File: src/rtl/int_fp_acc.sv
// int_fp_acc: sums groups of int16 or FP16 products; fp uses an exact fixed-point register.
// Define ACC_RNE_EN for round-to-nearest-even FP16 conversion; default truncates.
module int_fp_acc #(
    parameter int ACC_W   = 52,
    parameter int MAX_LEN = 256
) (
    input  logic        clk,
    input  logic        rst,
    input  logic        in_valid,
    output logic        in_ready,
    input  logic        in_mode,
    input  logic [15:0] in_prod,
    input  logic        in_last,
    output logic        out_valid,
    input  logic        out_ready,
    output logic [31:0] out_data,
    output logic        out_ovf
);
    localparam int CW = $clog2(MAX_LEN + 1);

    typedef enum logic [2:0] {ACC, SAT, CV1, CV2, OUT} state_t;

    state_t           state_q;
    logic [ACC_W-1:0] acc_q;
    logic [ACC_W-1:0] mag_q;
    logic [CW-1:0]    cnt_q;
    logic             mode_q;
    logic             spec_q;
    logic             sign_q;
    logic             out_valid_q;
    logic             out_ovf_q;
    logic [31:0]      out_data_q;

    logic             beat;
    logic             mode_d;
    logic             close;
    logic             spec_hit;
    logic             fits;
    logic [ACC_W-1:0] addend_d;
    logic [ACC_W-1:0] fmag;
    logic [ACC_W-1:0] norm;
    logic [10:0]      mr;
    logic [15:0]      fp_d;
    logic             fovf_d;
    int               p;
    int               e;

    assign in_ready  = (state_q == ACC);
    assign out_valid = out_valid_q;
    assign out_data  = out_data_q;
    assign out_ovf   = out_ovf_q;

    assign beat   = in_valid && in_ready;
    assign mode_d = (cnt_q == '0) ? in_mode : mode_q;
    assign close  = in_last || (cnt_q == CW'(MAX_LEN - 1));
    assign fits   = (&acc_q[ACC_W-1:31]) | ~(|acc_q[ACC_W-1:31]);

    // FP16 beats land at a fixed binary point: LSB weight 2^-24.
    always_comb begin
        addend_d = '0;
        spec_hit = 1'b0;
        fmag = {{(ACC_W-11){1'b0}}, 1'b1, in_prod[9:0]}
               << (in_prod[14:10] - 5'd1);
        if (!mode_d) begin
            addend_d = {{(ACC_W-16){in_prod[15]}}, in_prod};
        end else if (in_prod[14:10] == 5'd31) begin
            spec_hit = 1'b1;
        end else if (in_prod[14:10] != 5'd0) begin
            addend_d = in_prod[15] ? -fmag : fmag;
        end
    end

    always_comb begin
        p = 0;
        for (int i = 0; i < ACC_W; i++) begin
            if (mag_q[i]) p = i;
        end
        norm = mag_q << (ACC_W - 1 - p);
        e = p - 9;
        mr = {1'b0, norm[ACC_W-2 -: 10]};
`ifdef ACC_RNE_EN
        if (norm[ACC_W-12] &&
            (norm[ACC_W-11] || (|norm[ACC_W-13:0]))) begin
            mr = mr + 11'd1;
        end
        if (mr[10]) e = e + 1;
`endif
        fp_d = 16'h0000;
        fovf_d = 1'b0;
        if (spec_q) begin
            fp_d = 16'h7E00;
            fovf_d = 1'b1;
        end else if (mag_q == '0 || e < 1) begin
            fp_d = 16'h0000;
        end else if (e >= 31) begin
            fp_d = {sign_q, 15'h7C00};
            fovf_d = 1'b1;
        end else begin
            fp_d = {sign_q, e[4:0], mr[9:0]};
        end
    end

    always_ff @(posedge clk or posedge rst) begin
        if (rst) begin
            state_q     <= ACC;
            acc_q       <= '0;
            mag_q       <= '0;
            cnt_q       <= '0;
            mode_q      <= 1'b0;
            spec_q      <= 1'b0;
            sign_q      <= 1'b0;
            out_valid_q <= 1'b0;
            out_ovf_q   <= 1'b0;
            out_data_q  <= '0;
        end else begin
            unique case (state_q)
                ACC: begin
                    if (beat) begin
                        acc_q  <= acc_q + addend_d;
                        spec_q <= spec_q | spec_hit;
                        mode_q <= mode_d;
                        if (close) begin
                            cnt_q   <= '0;
                            state_q <= mode_d ? CV1 : SAT;
                        end else begin
                            cnt_q <= cnt_q + 1'b1;
                        end
                    end
                end
                SAT: begin
                    out_valid_q <= 1'b1;
                    state_q     <= OUT;
                    if (fits) begin
                        out_data_q <= acc_q[31:0];
                        out_ovf_q  <= 1'b0;
                    end else begin
                        out_data_q <= acc_q[ACC_W-1] ? 32'h8000_0000
                                                     : 32'h7FFF_FFFF;
                        out_ovf_q  <= 1'b1;
                    end
                end
                CV1: begin
                    sign_q  <= acc_q[ACC_W-1];
                    mag_q   <= acc_q[ACC_W-1] ? -acc_q : acc_q;
                    state_q <= CV2;
                end
                CV2: begin
                    out_data_q  <= {16'h0000, fp_d};
                    out_ovf_q   <= fovf_d;
                    out_valid_q <= 1'b1;
                    state_q     <= OUT;
                end
                OUT: begin
                    if (out_ready) begin
                        out_valid_q <= 1'b0;
                        acc_q       <= '0;
                        cnt_q       <= '0;
                        spec_q      <= 1'b0;
                        state_q     <= ACC;
                    end
                end
                default: state_q <= ACC;
            endcase
        end
    end
endmodule
File: config.mk
export PLATFORM = asap7
export DESIGN_NAME = int_fp_acc
export DESIGN_NICKNAME = d
export VERILOG_FILES = /design/src/rtl/int_fp_acc.sv
export SDC_FILE = /design/constraint.sdc
export NUM_CORES = 1
export LEC_CHECK = 0
export ABC_AREA = 1
export CAP_MARGIN = 10
export CORE_UTILIZATION = 50
export CORNER = TC
export CTS_CLUSTER_DIAMETER = 40
export CTS_CLUSTER_SIZE = 25
export DETAILED_ROUTE_END_ITERATION = 16
export DONT_BUFFER_PORTS = 1
export HOLD_SLACK_MARGIN = 12.0
export PLACE_DENSITY = 0.68
export REMOVE_ABC_BUFFERS = 1
export SLEW_MARGIN = 40
export SYNTH_ARGS = -nofsm -noshare
export SYNTH_HDL_FRONTEND = slang
export SYNTH_SLANG_ARGS = --single-unit
File: constraint.sdc
# times in ps, capacitances in fF
create_clock -name clk -period 1310 [get_ports clk]
set_clock_uncertainty 15 [all_clocks]
set_input_delay 65.5 -clock clk [delete_from_list [all_inputs] [get_ports clk]]
set_output_delay 65.5 -clock clk [all_outputs]
set_load 10 [all_outputs]
## Word level (Yosys, flattened, before mapping)

Cells that the tools add are included.

| operators by class | value |
|---|---|
| shift operators | 2 |
| muxes and demuxes | 86 |
| $lt $le $gt $ge | 2 |
| equal/unequal tests | 9 |
| add/sub/neg operators | 7 |
| reduce and logical (&&, ||, !) cells | 17 |
| bitwise gates (word level) | 3 |

Operator list:

| operator | number |
|---|---|
| $mux W32 | 52 |
| $mux W52 | 7 |
| $neg A52 Y52 | 2 |
| $pmux W52 S2 | 1 |
| $pmux W32 S2 | 1 |
| $add A52 B52 Y52 | 1 |
| $logic_not A52 Y1 | 1 |
| $shl A11 B5 Y52 | 1 |
| $shl A52 B32 Y51 | 1 |
| $ge A32 B6 Y1 const B | 1 |
| $lt A32 B2 Y1 const B | 1 |
| $mux W16 | 2 |
| $sub A32 B5 Y32 const B | 1 |
| $sub A7 B32 Y32 const A | 1 |
| $mux W9 | 3 |
| $reduce_and A21 Y1 | 1 |
| $reduce_or A21 Y1 | 1 |
| $pmux W9 S2 | 1 |
| $mux W15 | 1 |
| $pmux W3 S4 | 1 |
| $mux W1 | 10 |
| $add A9 B1 Y9 const B | 1 |
| $eq A9 B8 Y1 const B | 1 |
| $logic_not A9 Y1 | 1 |
| 20 further kinds | 32 |

| word-level totals | value |
|---|---|
| bits of input ports | 22 |
| logic and storage cells | 136 |
| output and inout bits | 35 |
| register bits | 153 |

## Longest topological paths before layout

Gate-level depths: netlist of the first run.

| depth | value |
|---|---|
| word-level depth | 57 |
| mapped depth | 41 |
| depth with buffers taken out | 40 |

## Worst setup path after synthesis of the first run

OpenSTA, ideal clock, no wires.

| timing path | value |
|---|---|
| kind | reg2reg |
| from | reg cnt_q[2] |
| to | reg acc_q[50] |
| data arrival time | 960.6 ps |
| buffers on the path | 3 |
| data required time | 1,267.8 ps |
| setup slack | 307.3 ps |
| cell stages (with the launch flop) | 41 |
| clock period less this slack | 1,002.7 ps |
| cells stage by stage | DFFASRHQNx1 AND4x1 AND5x1 NOR2x1 AO21x1 BUFx2 INVx2 BUFx2 BUFx2 NOR2x1 AO21x1 INVx1 NAND2x1 FAx1 INVx1 FAx1 FAx1 INVx1 [... 5 more ...] AOI21x1 AOI21x1 OAI21x1 AOI21x1 OAI21x1 AOI21x1 OAI21x1 AOI21x1 INVx2 AO21x2 AOI21x1 OAI21x1 AO21x1 FAx1 FAx1 XNOR2x2 AO21x1 OAI22x1 |

| on the way | value |
|---|---|
| longest elaborated chain between the ends | 6 |

Ends and longest elaborated chain:

| item | RTL line | source |
|---|---|---|
| start: declaration | 26 | `logic [CW-1:0] cnt_q;` |
| start signal: assignment | 126 | `cnt_q <= cnt_q + 1'b1;` |
| $logic_not A9 Y1 | 54 | `assign mode_d = (cnt_q == '0) ? in_mode : mode_q;` |
| $mux W1 | 54 |  |
| $mux W52 | 64 | `if (!mode_d) begin` |
| $add A52 B52 Y52 | 119 | `acc_q <= acc_q + addend_d;` |
| $mux W52 | 118 | `if (beat) begin` |
| $pmux W52 S2 | 116 | `unique case (state_q)` |
| end signal: assignment | 119 |  |
| end: declaration | 24 | `logic [ACC_W-1:0] acc_q;` |

No other way between the ends. The select of a mux whose other input is x is not followed.
A chain may end at the register's enable or synchronous reset.

## Final worst setup path of the first run

Ends and elaborated chain as after synthesis.

==> flow_metrics.py, run 1 <==
metrics = {
    "routing": {
        "drt_iter0_markers": 337,
        "drt-total-wl_um": 5650,
        "vias": 19300,
        "vias_per_cell": 7.50,
        "drtPass1Iterations": 3,
        "wire_per_inst_um": 2.20,
        "drc": 0,
        "ant_nets": 0,
    },
    "timing": {
        "holdWs_ps": 16.0,
        "tns_ps": 0,
        "hold_viol_final": 0,
        "max_slew.worst_pin.slew_ps": 191,
        "setup_viol": 0,
        "rsz0062_at_grt": "no",
        "fin_crit_ps": 1077,
        "slew_headroom_pct": 40.4,
        "finalCritPeriodShare_pct": 82.2,
        "drv_slew": 0,
        "max_freq_mhz": 928,
    },
    "critical_path": {
        "cpMostUsedCell": "AOI21x1",
        "crit_required_ps": 1352,
        "crit_type": "reg2reg",
        "worstPathMaxFanout": 36,
        "arrival_ps": 1120,
        "critPathMaxStageDelay_ps": 79,
        "cp_slowest_cell": "INVx2",
        "cp-start-kind": "flop",
        "end_kind": "flop",
    },
    "cells_and_area": {
        "syn_to_final_growth_pct": 6.30,
        "final_cells": 2573,
        "antennaDiodeCount": 0,
        "nets": 2422,
        "drive_gt1_share_pct": 19.8,
    },
    "cts": {
        "cts_resized": 0,
        "clkTransAtPathRegs_ps": 15,
        "clkSinkCount": 153,
        "cts.path.max_buffers": 2,
        "cts-root-buf": "BUFx8",
        "h-tree-depth": 4,
        "cts_buffers": 17,
        "cts_tree": "built",
        "clk_latency_ps": 85,
    },
    "logic_synthesis": {
        "synth_area_um2": 255,
        "synth_seq_cells": 153,
        "netlist_instances": 2303,
        "synth_cell_types": 48,
        "synthArstFlopShare_pct": 100,
        "ys.flop_type": "DFFASRHQNx1",
        "yosysSeqAreaShare_pct": 22.7,
        "yosysWarningCount": 1,
        "syn_avg_cell_area_um2": 0.111,
    },
    "global_routing": {
        "gr-total-overflow": 0,
        "grt_max_degree": 107,
        "grt_pass1_wl_um": 8850,
        "grt_pass1_vias": 17000,
        "grt.total_usage_pct": 11.3,
    },
    "floorplanning": {
        "core_um2": 505,
        "die_width_um": 24.6,
        "rows": 83,
        "die_area_um2": 605,
        "start_util_pct": 50.6,
        "die_y_um": 24.6,
        "pin_count": 57,
    },
    "pwr": {
        "p_per_area_nw_per_um2": 7320,
        "vdd_drop_max_v": 0.00214,
        "static-leakage-power_nw": 193,
    },
    "placement": {
        "dp_hpwl_um": 4470,
        "io_buffers": 0,
        "place.gp.congestion": 0.581,
        "dp.cells": 2515,
    },
    "min_path": {
        "hp-class": "in2async",
    },
    "run_status": {
        "run_status": "completed",
    },
    "flow_run": {
        "maxCapViolCount": 0,
    },
}
==> logic make-up after synthesis <==
group / count (synthesis) / synth area share [%]
simple gates: 882 / 31.3
compound gates: 725 / 29.8
buf+inv: 430 / 8.94
flops: 153 / 22.7
xor+xnor: 104 / 6.58
fa+ha+maj: 8 / 0.583
other cells: 1 / 0.0171
==> cell usage after synthesis (10+ instances only) <==
| cell | count | area (um2) |
|---|---|---|
| OR3x1 | 29 | 2.54 |
| OAI21x1 | 148 | 17.3 |
| AND3x1 | 106 | 9.27 |
| DFFASRHQNx1 | 153 | 58.0 |
| AND2x2 | 166 | 14.5 |
| NOR2x1 | 300 | 26.2 |
| NAND2x1 | 203 | 17.8 |
| AO21x1 | 303 | 26.5 |
| OR2x2 | 12 | 1.05 |
| OA211x2 | 12 | 1.40 |
| INVx1 | 298 | 13.0 |
| OA21x2 | 69 | 7.04 |
| AND4x1 | 13 | 1.33 |
| AOI21x1 | 117 | 13.6 |
| AO32x1 | 30 | 3.50 |
| NAND3x1 | 10 | 1.60 |
| XOR2x2 | 89 | 14.3 |
| OAI22x1 | 18 | 2.62 |
| BUFx2 | 115 | 8.38 |
==> state kept, by name, indices dropped and copies added, names as in the netlist <==
name       count
spec_q         1
out_valid      1
out_ovf        1
mag_q         52
out_data      32
sign_q         1
mode_q         1
acc_q         52
state_q        3
cnt_q          9
==> metrics by stage <==
| stage | util [%] | setup slack (ps) | power [mW] | cell area, um2 |
|---|---|---|---|---|
| final | 53.7 | 233 | 1.98 | 271 |
| after global routing | 53.7 | 181 | 2.06 | 271 |
| after CTS | 53.1 | 225 | 1.96 | 268 |
| after detailed placement | 51.3 | 234 | 1.79 | 259 |
| after global placement | 51.3 | 248 | 1.77 | 259 |
| after floorplan | - | 137 | 1.65 | 253 |
==> layer usage <==
metal	routed length, um	track usage [%]
M2	2200	26.5
M3	2890	23.7
M4	467	2.35
M5	96	2.06
M6	0	0
M7	0	0
==> placed cells by master, fill, tap and decap left out, types with 89 or more instances in the layout <==
cell	n
AO21x1	303
NOR2x1	300
INVx1	294
NAND2x1	203
AND2x2	166
DFFASRHQNx1	153
TIEHIx1	153
OAI21x1	148
AOI21x1	117
AND3x1	106
XOR2x2	89
==> power by group <==
part / internal [mW] / total, mW / switching [mW]
registers: 0.222 / 0.318 / 0.0968
logic: 0.604 / 1.50 / 0.895
clock network: 0.0984 / 0.168 / 0.0695
==> area by class of cell <==
type | instances | area, um2
fill | 2752 | 233
multi-input combinational | 1719 | 174
sequential | 153 | 58.0
inverter | 310 | 13.9
tie | 153 | 6.69
clock buffer | 19 | 5.72
timing repair buffer | 40 | 5.64
tap | 166 | 4.84
clock inverter | 13 | 2.14
==> final timing paths <==
kind,from,to,slack (ps),depth (start not counted)
setup / recovery,cnt_q[2],acc_q[50],233,38
hold / removal,rst,out_data[8],16,4
setup reg to reg,cnt_q[2],acc_q[50],233,38
hold reg to reg,out_data[15],out_data[15],42,1
max in group asynchronous,rst,acc_q[13],1163,5
min in group clk,out_ready,state_q[2],18,4
==> critical path: cells and delay by family, from the launching register on <==
kind	cells	cell delay, ps
simple gates	7	161
flops	1	65
xor+xnor	1	44
buf+inv	6	189
compound gates	18	394
fa+ha+maj	6	172
==> what timing repair did <==
item	in CTS	in global routing
hold buffers	13	1
setup buffers	0	0
endpoints found under the hold margin	64	20
No activity file was read; power rests on OpenSTA's default activity.
==> run 2: changes to the inputs <==
--- a/config.mk
+++ b/config.mk
@@ -14,7 +14,7 @@
 export DETAILED_ROUTE_END_ITERATION = 16
 export DONT_BUFFER_PORTS = 1
 export HOLD_SLACK_MARGIN = 12.0
-export PLACE_DENSITY = 0.68
+export PLACE_DENSITY = 0.7
 export REMOVE_ABC_BUFFERS = 1
 export SLEW_MARGIN = 40
 export SYNTH_ARGS = -nofsm -noshare
==> constraint.sdc (replaced) <==
# times in ps, capacitances in fF
create_clock -name clk -period 900 [get_ports clk]
set_clock_uncertainty 15 [all_clocks]
set_input_delay 45 -clock clk [delete_from_list [all_inputs] [get_ports clk]]
set_output_delay 45 -clock clk [all_outputs]
set_load 10 [all_outputs]
==> run 2 against run 1 <==
Net effect: design area is 1.6% higher; count of clock-buffer cells in the layout is 1 higher; the run now ends with negative setup slack unresolved; die area stayed put; highest routed layer unchanged; sequential share of layout area is 0.34 points lower; fmax is 19% higher; critical path depth is 1 lower; power is 48% higher; sequential cell count stayed put; clock power is 45% higher; sequential power is 46% higher; critical path type unchanged; critical endpoint unchanged.
==> flow_metrics.py, run 2 (synthesis gave the netlist of run 1 again) <==
metrics = {
    "global_routing": {
        "grt_max_degree": 107,
        "grt.total_usage_pct": 11.3,
        "grt_pass1_vias": 17300,
        "gr-total-overflow": 0,
        "grt_pass1_wl_um": 8920,
    },
    "placement": {
        "dp_slack_ps": -9.17,
        "io_buffers": 0,
        "placed_cell_area_um2": 262,
        "dp_hpwl_um": 4540,
        "place.gp.congestion": 0.595,
    },
    "floorplanning": {
        "die_area_um2": 605,
        "core_um2": 505,
        "start_util_pct": 50.6,
        "die_y_um": 24.6,
        "pin_count": 57,
        "rows": 83,
        "die_width_um": 24.6,
    },
    "critical_path": {
        "timing.rr.end": "acc_q[50]",
        "startpoint": "cnt_q[2]",
        "ff2ff_path_depth": 37,
        "worstPathMaxFanout": 3,
        "critPathMaxStageDelay_ps": 60,
        "arrival_ps": 944,
        "crit-reg2reg-launch": "cnt_q[2]",
        "cp_slowest_cell": "DFFASRHQNx1",
        "crit_type": "reg2reg",
        "r2r_setup_slack_ps": -5,
        "crit_required_ps": 940,
        "end_kind": "flop",
        "cp-start-kind": "flop",
        "cpMostUsedCell": "AOI21x1",
    },
    "timing": {
        "drv_slew": 0,
        "setup_ws_ps": -4.63,
        "fin_crit_ps": 905,
        "hold_viol_final": 0,
        "setup_viol": 1,
        "finalCritPeriodShare_pct": 101,
        "max_freq_mhz": 1110,
        "holdWs_ps": 15.5,
        "max_slew.worst_pin.slew_ps": 191,
        "slew_headroom_pct": 40.4,
        "rsz0062_at_grt": "yes",
    },
    "cells_and_area": {
        "drive_gt1_share_pct": 21.5,
        "finish.utilization_pct": 54.6,
        "finish.instance_area_um2": 276,
        "antennaDiodeCount": 0,
        "syn_to_final_growth_pct": 8.00,
        "final_cell_mix": "AO21x1, NOR2x1, INVx1",
        "nets": 2476,
        "final_common_cell": "AO21x1",
    },
    "routing": {
        "drt_iter0_markers": 403,
        "ant_nets": 0,
        "vias": 19600,
        "wl_m2_um": 2120,
        "vias_per_cell": 7.46,
        "drtPass1Iterations": 4,
        "highest-signal-layer": "M5",
        "dr_wl_m3_um": 2960,
        "wl_m4_um": 534,
        "wire_per_inst_um": 2.17,
        "drt-total-wl_um": 5710,
        "drc": 0,
    },
    "cts": {
        "clkTransAtPathRegs_ps": 15,
        "h-tree-depth": 4,
        "cts_buffers": 17,
        "clkSinkCount": 153,
        "cts-root-buf": "BUFx8",
        "cts_tree": "built",
        "cts.path.max_buffers": 2,
        "clk_latency_ps": 88,
    },
    "flow_run": {
        "maxCapViolCount": 0,
    },
    "pwr": {
        "static-leakage-power_nw": 199,
        "p_per_area_nw_per_um2": 10600,
        "total_power_mw": 2.93,
        "vdd_drop_max_v": 0.00363,
    },
    "run_status": {
        "run_status": "complete, but fails checks",
        "violations": "negative setup slack",
    },
    "min_path": {
        "hp-class": "in2async",
    },
}
run 2: changes by cell type in the layout (fill, tap and decap cells not counted), sizes merged:
cell  before  now
BUF       59  114
INV      319  318
run 2: worst max-delay path: cells and delay by family, from the launching register on:
kind | cells | cell delay [ps]
DFF | 1 | 60
AOI/OAI and AO/OA | 18 | 349
buffers and inverters | 5 | 74
and+or+nand+nor | 7 | 144
adders and majority gates | 6 | 179
xor gates and xnor gates | 1 | 45
run 2: power by group:
group          internal, mW  switching (mW)
clock network         0.144           0.100
registers             0.323           0.140
logic                 0.910            1.31
total                  1.38            1.55
run 2: what timing repair did:
item                       CTS  global route
hold endpoints to repair    72            17
gates cloned                 1             0
resized for setup            3             0
setup endpoints to repair    3             3
pin swaps                    5             7
setup buffers                7             5
hold buffers                28             4
run 2: final cells by class:
type | instances | area [um2]
Timing Repair Buffer | 94 | 9.91
Clock inverter | 12 | 2.08
Tie cell | 153 | 6.69
Inverter | 310 | 13.9
Sequential cell | 153 | 58.0
Tap cell | 166 | 4.84
Fill cell | 2733 | 229
Clock buffer | 20 | 5.79
Multi-Input combinational cell | 1719 | 174
run 2: per-stage QoR:
stage / instances / setup TNS, ps
3_3_place_gp: 2541 / 0
6_report: 2627 / -4.63
4_1_cts: 2612 / -13.8
3_5_place_dp: 2544 / -11.1
5_1_grt: 2627 / -84.4
2_1_floorplan: 2335 / -5058
run 2: worst max path at each step:
| stage | endpoint | slack, ps | depth (start not counted) |
|---|---|---|---|
| after floorplan | out_data[2] | -273 | 22 |
| after global placement | acc_q[50] | 3 | 37 |
| after detailed placement | acc_q[50] | -9 | 37 |
| after CTS | acc_q[50] | -11 | 37 |
| after global routing | acc_q[50] | -40 | 37 |
| final | acc_q[50] | -5 | 37 |
run 2: routing by layer:
metal,track usage (%),vias to the layer above
M1,-,7668
M2,26.5,10700
M3,24.0,1106
M4,2.53,95
M5,1.92,0
M6,0,0
M7,0,-
==> run 3: changes to the inputs <==
--- a/config.mk
+++ b/config.mk
@@ -5,7 +5,6 @@
 export SDC_FILE = /design/constraint.sdc
 export NUM_CORES = 1
 export LEC_CHECK = 0
-export ABC_AREA = 1
 export CAP_MARGIN = 10
 export CORE_UTILIZATION = 50
 export CORNER = TC
==> run 3 against run 2 <==
Net effect: the run still ends with negative setup slack unresolved; power decreased by 1.3%; wire length increased by 16%; worst setup slack got worse by 77 ps; largest power group unchanged.
==> flow_metrics.py, run 3 <==
metrics = {
    "critical_path": {
        "arrival_ps": 1030,
        "crit_type": "reg2reg",
        "r2r_setup_slack_ps": -82,
        "cpMostUsedCell": "AO21x1",
        "cp_slowest_cell": "DFFASRHQNx1",
        "timing.rr.end": "acc_q[51]",
        "cp-start-kind": "flop",
        "critPathMaxStageDelay_ps": 63,
        "ff2ff_path_depth": 32,
        "end_kind": "flop",
        "crit-reg2reg-launch": "cnt_q[1]",
        "worstPathMaxFanout": 4,
        "crit_required_ps": 948,
    },
    "pwr": {
        "vdd_drop_max_v": 0.00446,
        "p_per_area_nw_per_um2": 9760,
        "static-leakage-power_nw": 232,
        "netSwitchingFraction_pct": 46.4,
        "pwr-share-comb_pct": 76.0,
        "p_sw_mw": 1.34,
        "total_power_mw": 2.89,
        "internal_power_mw": 1.55,
        "clock_power_share_pct": 8.1,
        "p_seq_share_pct": 15.9,
    },
    "cells_and_area": {
        "final_cell_mix": "AO21x1, BUFx3, INVx1",
        "finish.utilization_pct": 56.9,
        "final_common_cell": "AO21x1",
        "finish.instance_area_um2": 296,
        "nets": 2520,
        "antennaDiodeCount": 0,
        "syn_to_final_growth_pct": 11.8,
        "drive_gt1_share_pct": 37.9,
    },
    "placement": {
        "place.gp.congestion": 0.602,
        "dp_slack_ps": -71.0,
        "io_buffers": 0,
        "placed_cell_area_um2": 285,
        "dp_hpwl_um": 5150,
    },
    "routing": {
        "dr_wl_m3_um": 3440,
        "drc": 0,
        "drtPass1Iterations": 4,
        "drt_iter0_markers": 537,
        "vias_per_cell": 8.31,
        "ant_nets": 0,
        "wl_m2_um": 2360,
        "highest-signal-layer": "M5",
        "wire_per_inst_um": 2.48,
        "vias": 22200,
        "drt-total-wl_um": 6620,
        "wl_m4_um": 705,
    },
    "floorplanning": {
        "die_area_um2": 626,
        "die_y_um": 25.0,
        "core_um2": 521,
        "start_util_pct": 50.9,
        "pin_count": 57,
        "rows": 84,
        "die_width_um": 25.0,
    },
    "run_status": {
        "run_status": "complete, but fails checks",
        "violations": "negative setup slack",
    },
    "logic_synthesis": {
        "synthArstFlopShare_pct": 100,
        "netlist_instances": 2224,
        "yosys-top-cells-area": "DFFASRHQNx1, AO21x1, XNOR2x2",
        "yosysSeqAreaShare_pct": 21.9,
        "syn_avg_cell_area_um2": 0.119,
        "synth_top_area_share_pct": 21.9,
        "synth_adder_area_share_pct": 1.55,
        "yosysWarningCount": 1,
        "synth-simple-area-share_pct": 27.6,
        "synth-compound-area-share_pct": 33.8,
        "ys.flop_type": "DFFASRHQNx1",
        "yosys.area.top_type": "DFFASRHQNx1",
        "synth_cell_types": 48,
        "synth.most_common_cell": "AO21x1",
        "synth_seq_cells": 153,
        "synth_comb_area_leader": "compound AO/OA/AOI/OAI gates",
        "yosys-top-cells-count": "AO21x1, BUFx2, INVx1",
        "synth_area_um2": 265,
        "synthXorXnorAreaFrac_pct": 7.20,
    },
    "min_path": {
        "holdPathEnd": "acc_q[49]",
        "hp-class": "in2reg",
        "min_from": "in_valid",
        "whs_path_depth": 3,
    },
    "timing": {
        "hold_viol_final": 0,
        "slew_headroom_pct": 39.2,
        "max_freq_mhz": 1020,
        "setup_viol": 8,
        "tns_ps": -246,
        "fin_crit_ps": 982,
        "finalCritPeriodShare_pct": 109,
        "drv_slew": 0,
        "setup_ws_ps": -81.9,
        "max_slew.worst_pin.slew_ps": 195,
        "rsz0062_at_grt": "yes",
    },
    "global_routing": {
        "gr-total-overflow": 0,
        "grt_pass1_vias": 19300,
        "grt.total_usage_pct": 12.7,
        "grt_pass1_wl_um": 10100,
        "grt_max_degree": 101,
    },
    "cts": {
        "cts-root-buf": "BUFx8",
        "h-tree-depth": 4,
        "clk_latency_ps": 85,
        "cts_tree": "built",
        "clkTransAtPathRegs_ps": 13,
        "clkSinkCount": 153,
        "cts_buffers": 17,
        "cts.path.max_buffers": 2,
    },
    "flow_run": {
        "maxCapViolCount": 0,
    },
}
[run 3: cell type report]
type | instances | area [um2]
clock buffer | 21 | 5.86
clock inverter | 10 | 0.831
fill | 2799 | 224
inverter | 170 | 7.54
multi-input combinational | 1718 | 186
sequential | 153 | 58.0
tap | 168 | 4.90
tie | 153 | 6.69
timing repair buffer | 279 | 26.4
[run 3: worst max-delay path by stage]
stage / startpoint / endpoint / slack [ps] / depth (start not counted)
2_1_floorplan: cnt_q[0] / acc_q[51] / -204 / 30
3_3_place_gp: cnt_q[0] / acc_q[51] / -56 / 30
3_5_place_dp: cnt_q[1] / acc_q[51] / -71 / 32
4_1_cts: cnt_q[1] / acc_q[51] / -77 / 32
5_1_grt: cnt_q[1] / acc_q[51] / -109 / 32
6_report: cnt_q[1] / acc_q[51] / -82 / 32
[run 3: repair_timing]
item / CTS / global route
endpoints found under the hold margin: 90 / 21
hold buffers: 21 / 5
setup buffers: 6 / 5
gates resized for setup: 4 / 0
setup endpoints to repair: 8 / 9
pin swaps: 12 / 17
cloned: 0 / 0
[run 3: per-stage QoR]
step | hold slack (ps) | instances
finish | 17.1 | 2672
global route | 14.0 | 2672
CTS | 13.0 | 2656
detailed placement | 27.7 | 2598
global placement | 27.6 | 2593
floorplan | 26.6 | 2194
[run 3: power groups by stage]
stage / clock (mW) / sequential, mW / combinational (mW)
6_report: 0.233 / 0.460 / 2.20
5_1_grt: 0.242 / 0.467 / 2.28
4_1_cts: 0.235 / 0.457 / 2.16
3_5_place_dp: 0 / 0.461 / 2.14
3_3_place_gp: 0 / 0.458 / 2.12
2_1_floorplan: 0 / 0.447 / 1.80
[run 3: layer usage]
layer,global-route usage (%),vias to the layer above
M7,0,-
M6,0,0
M5,2.08,0
M4,2.29,102
M3,27.2,1499
M2,29.6,12300
M1,-,8335
[run 3: cells by family (layout without fill, tap and decap cells)]
family / Yosys count / in the layout
other: 1 / 153
adders and majority gates: 28 / 28
xor gates and xnor gates: 119 / 119
and+or+nand+nor: 794 / 794
buffers and inverters: 352 / 480
DFF: 153 / 153
AOI/OAI and AO/OA: 777 / 777
[run 3: critical path, delay by kind of cell, from the launching register on]
family | cells | cell delay (ps)
buf+inv | 2 | 42
compound gates | 16 | 397
xor+xnor | 1 | 29
fa+ha+maj | 4 | 136
simple gates | 9 | 272
flops | 1 | 63
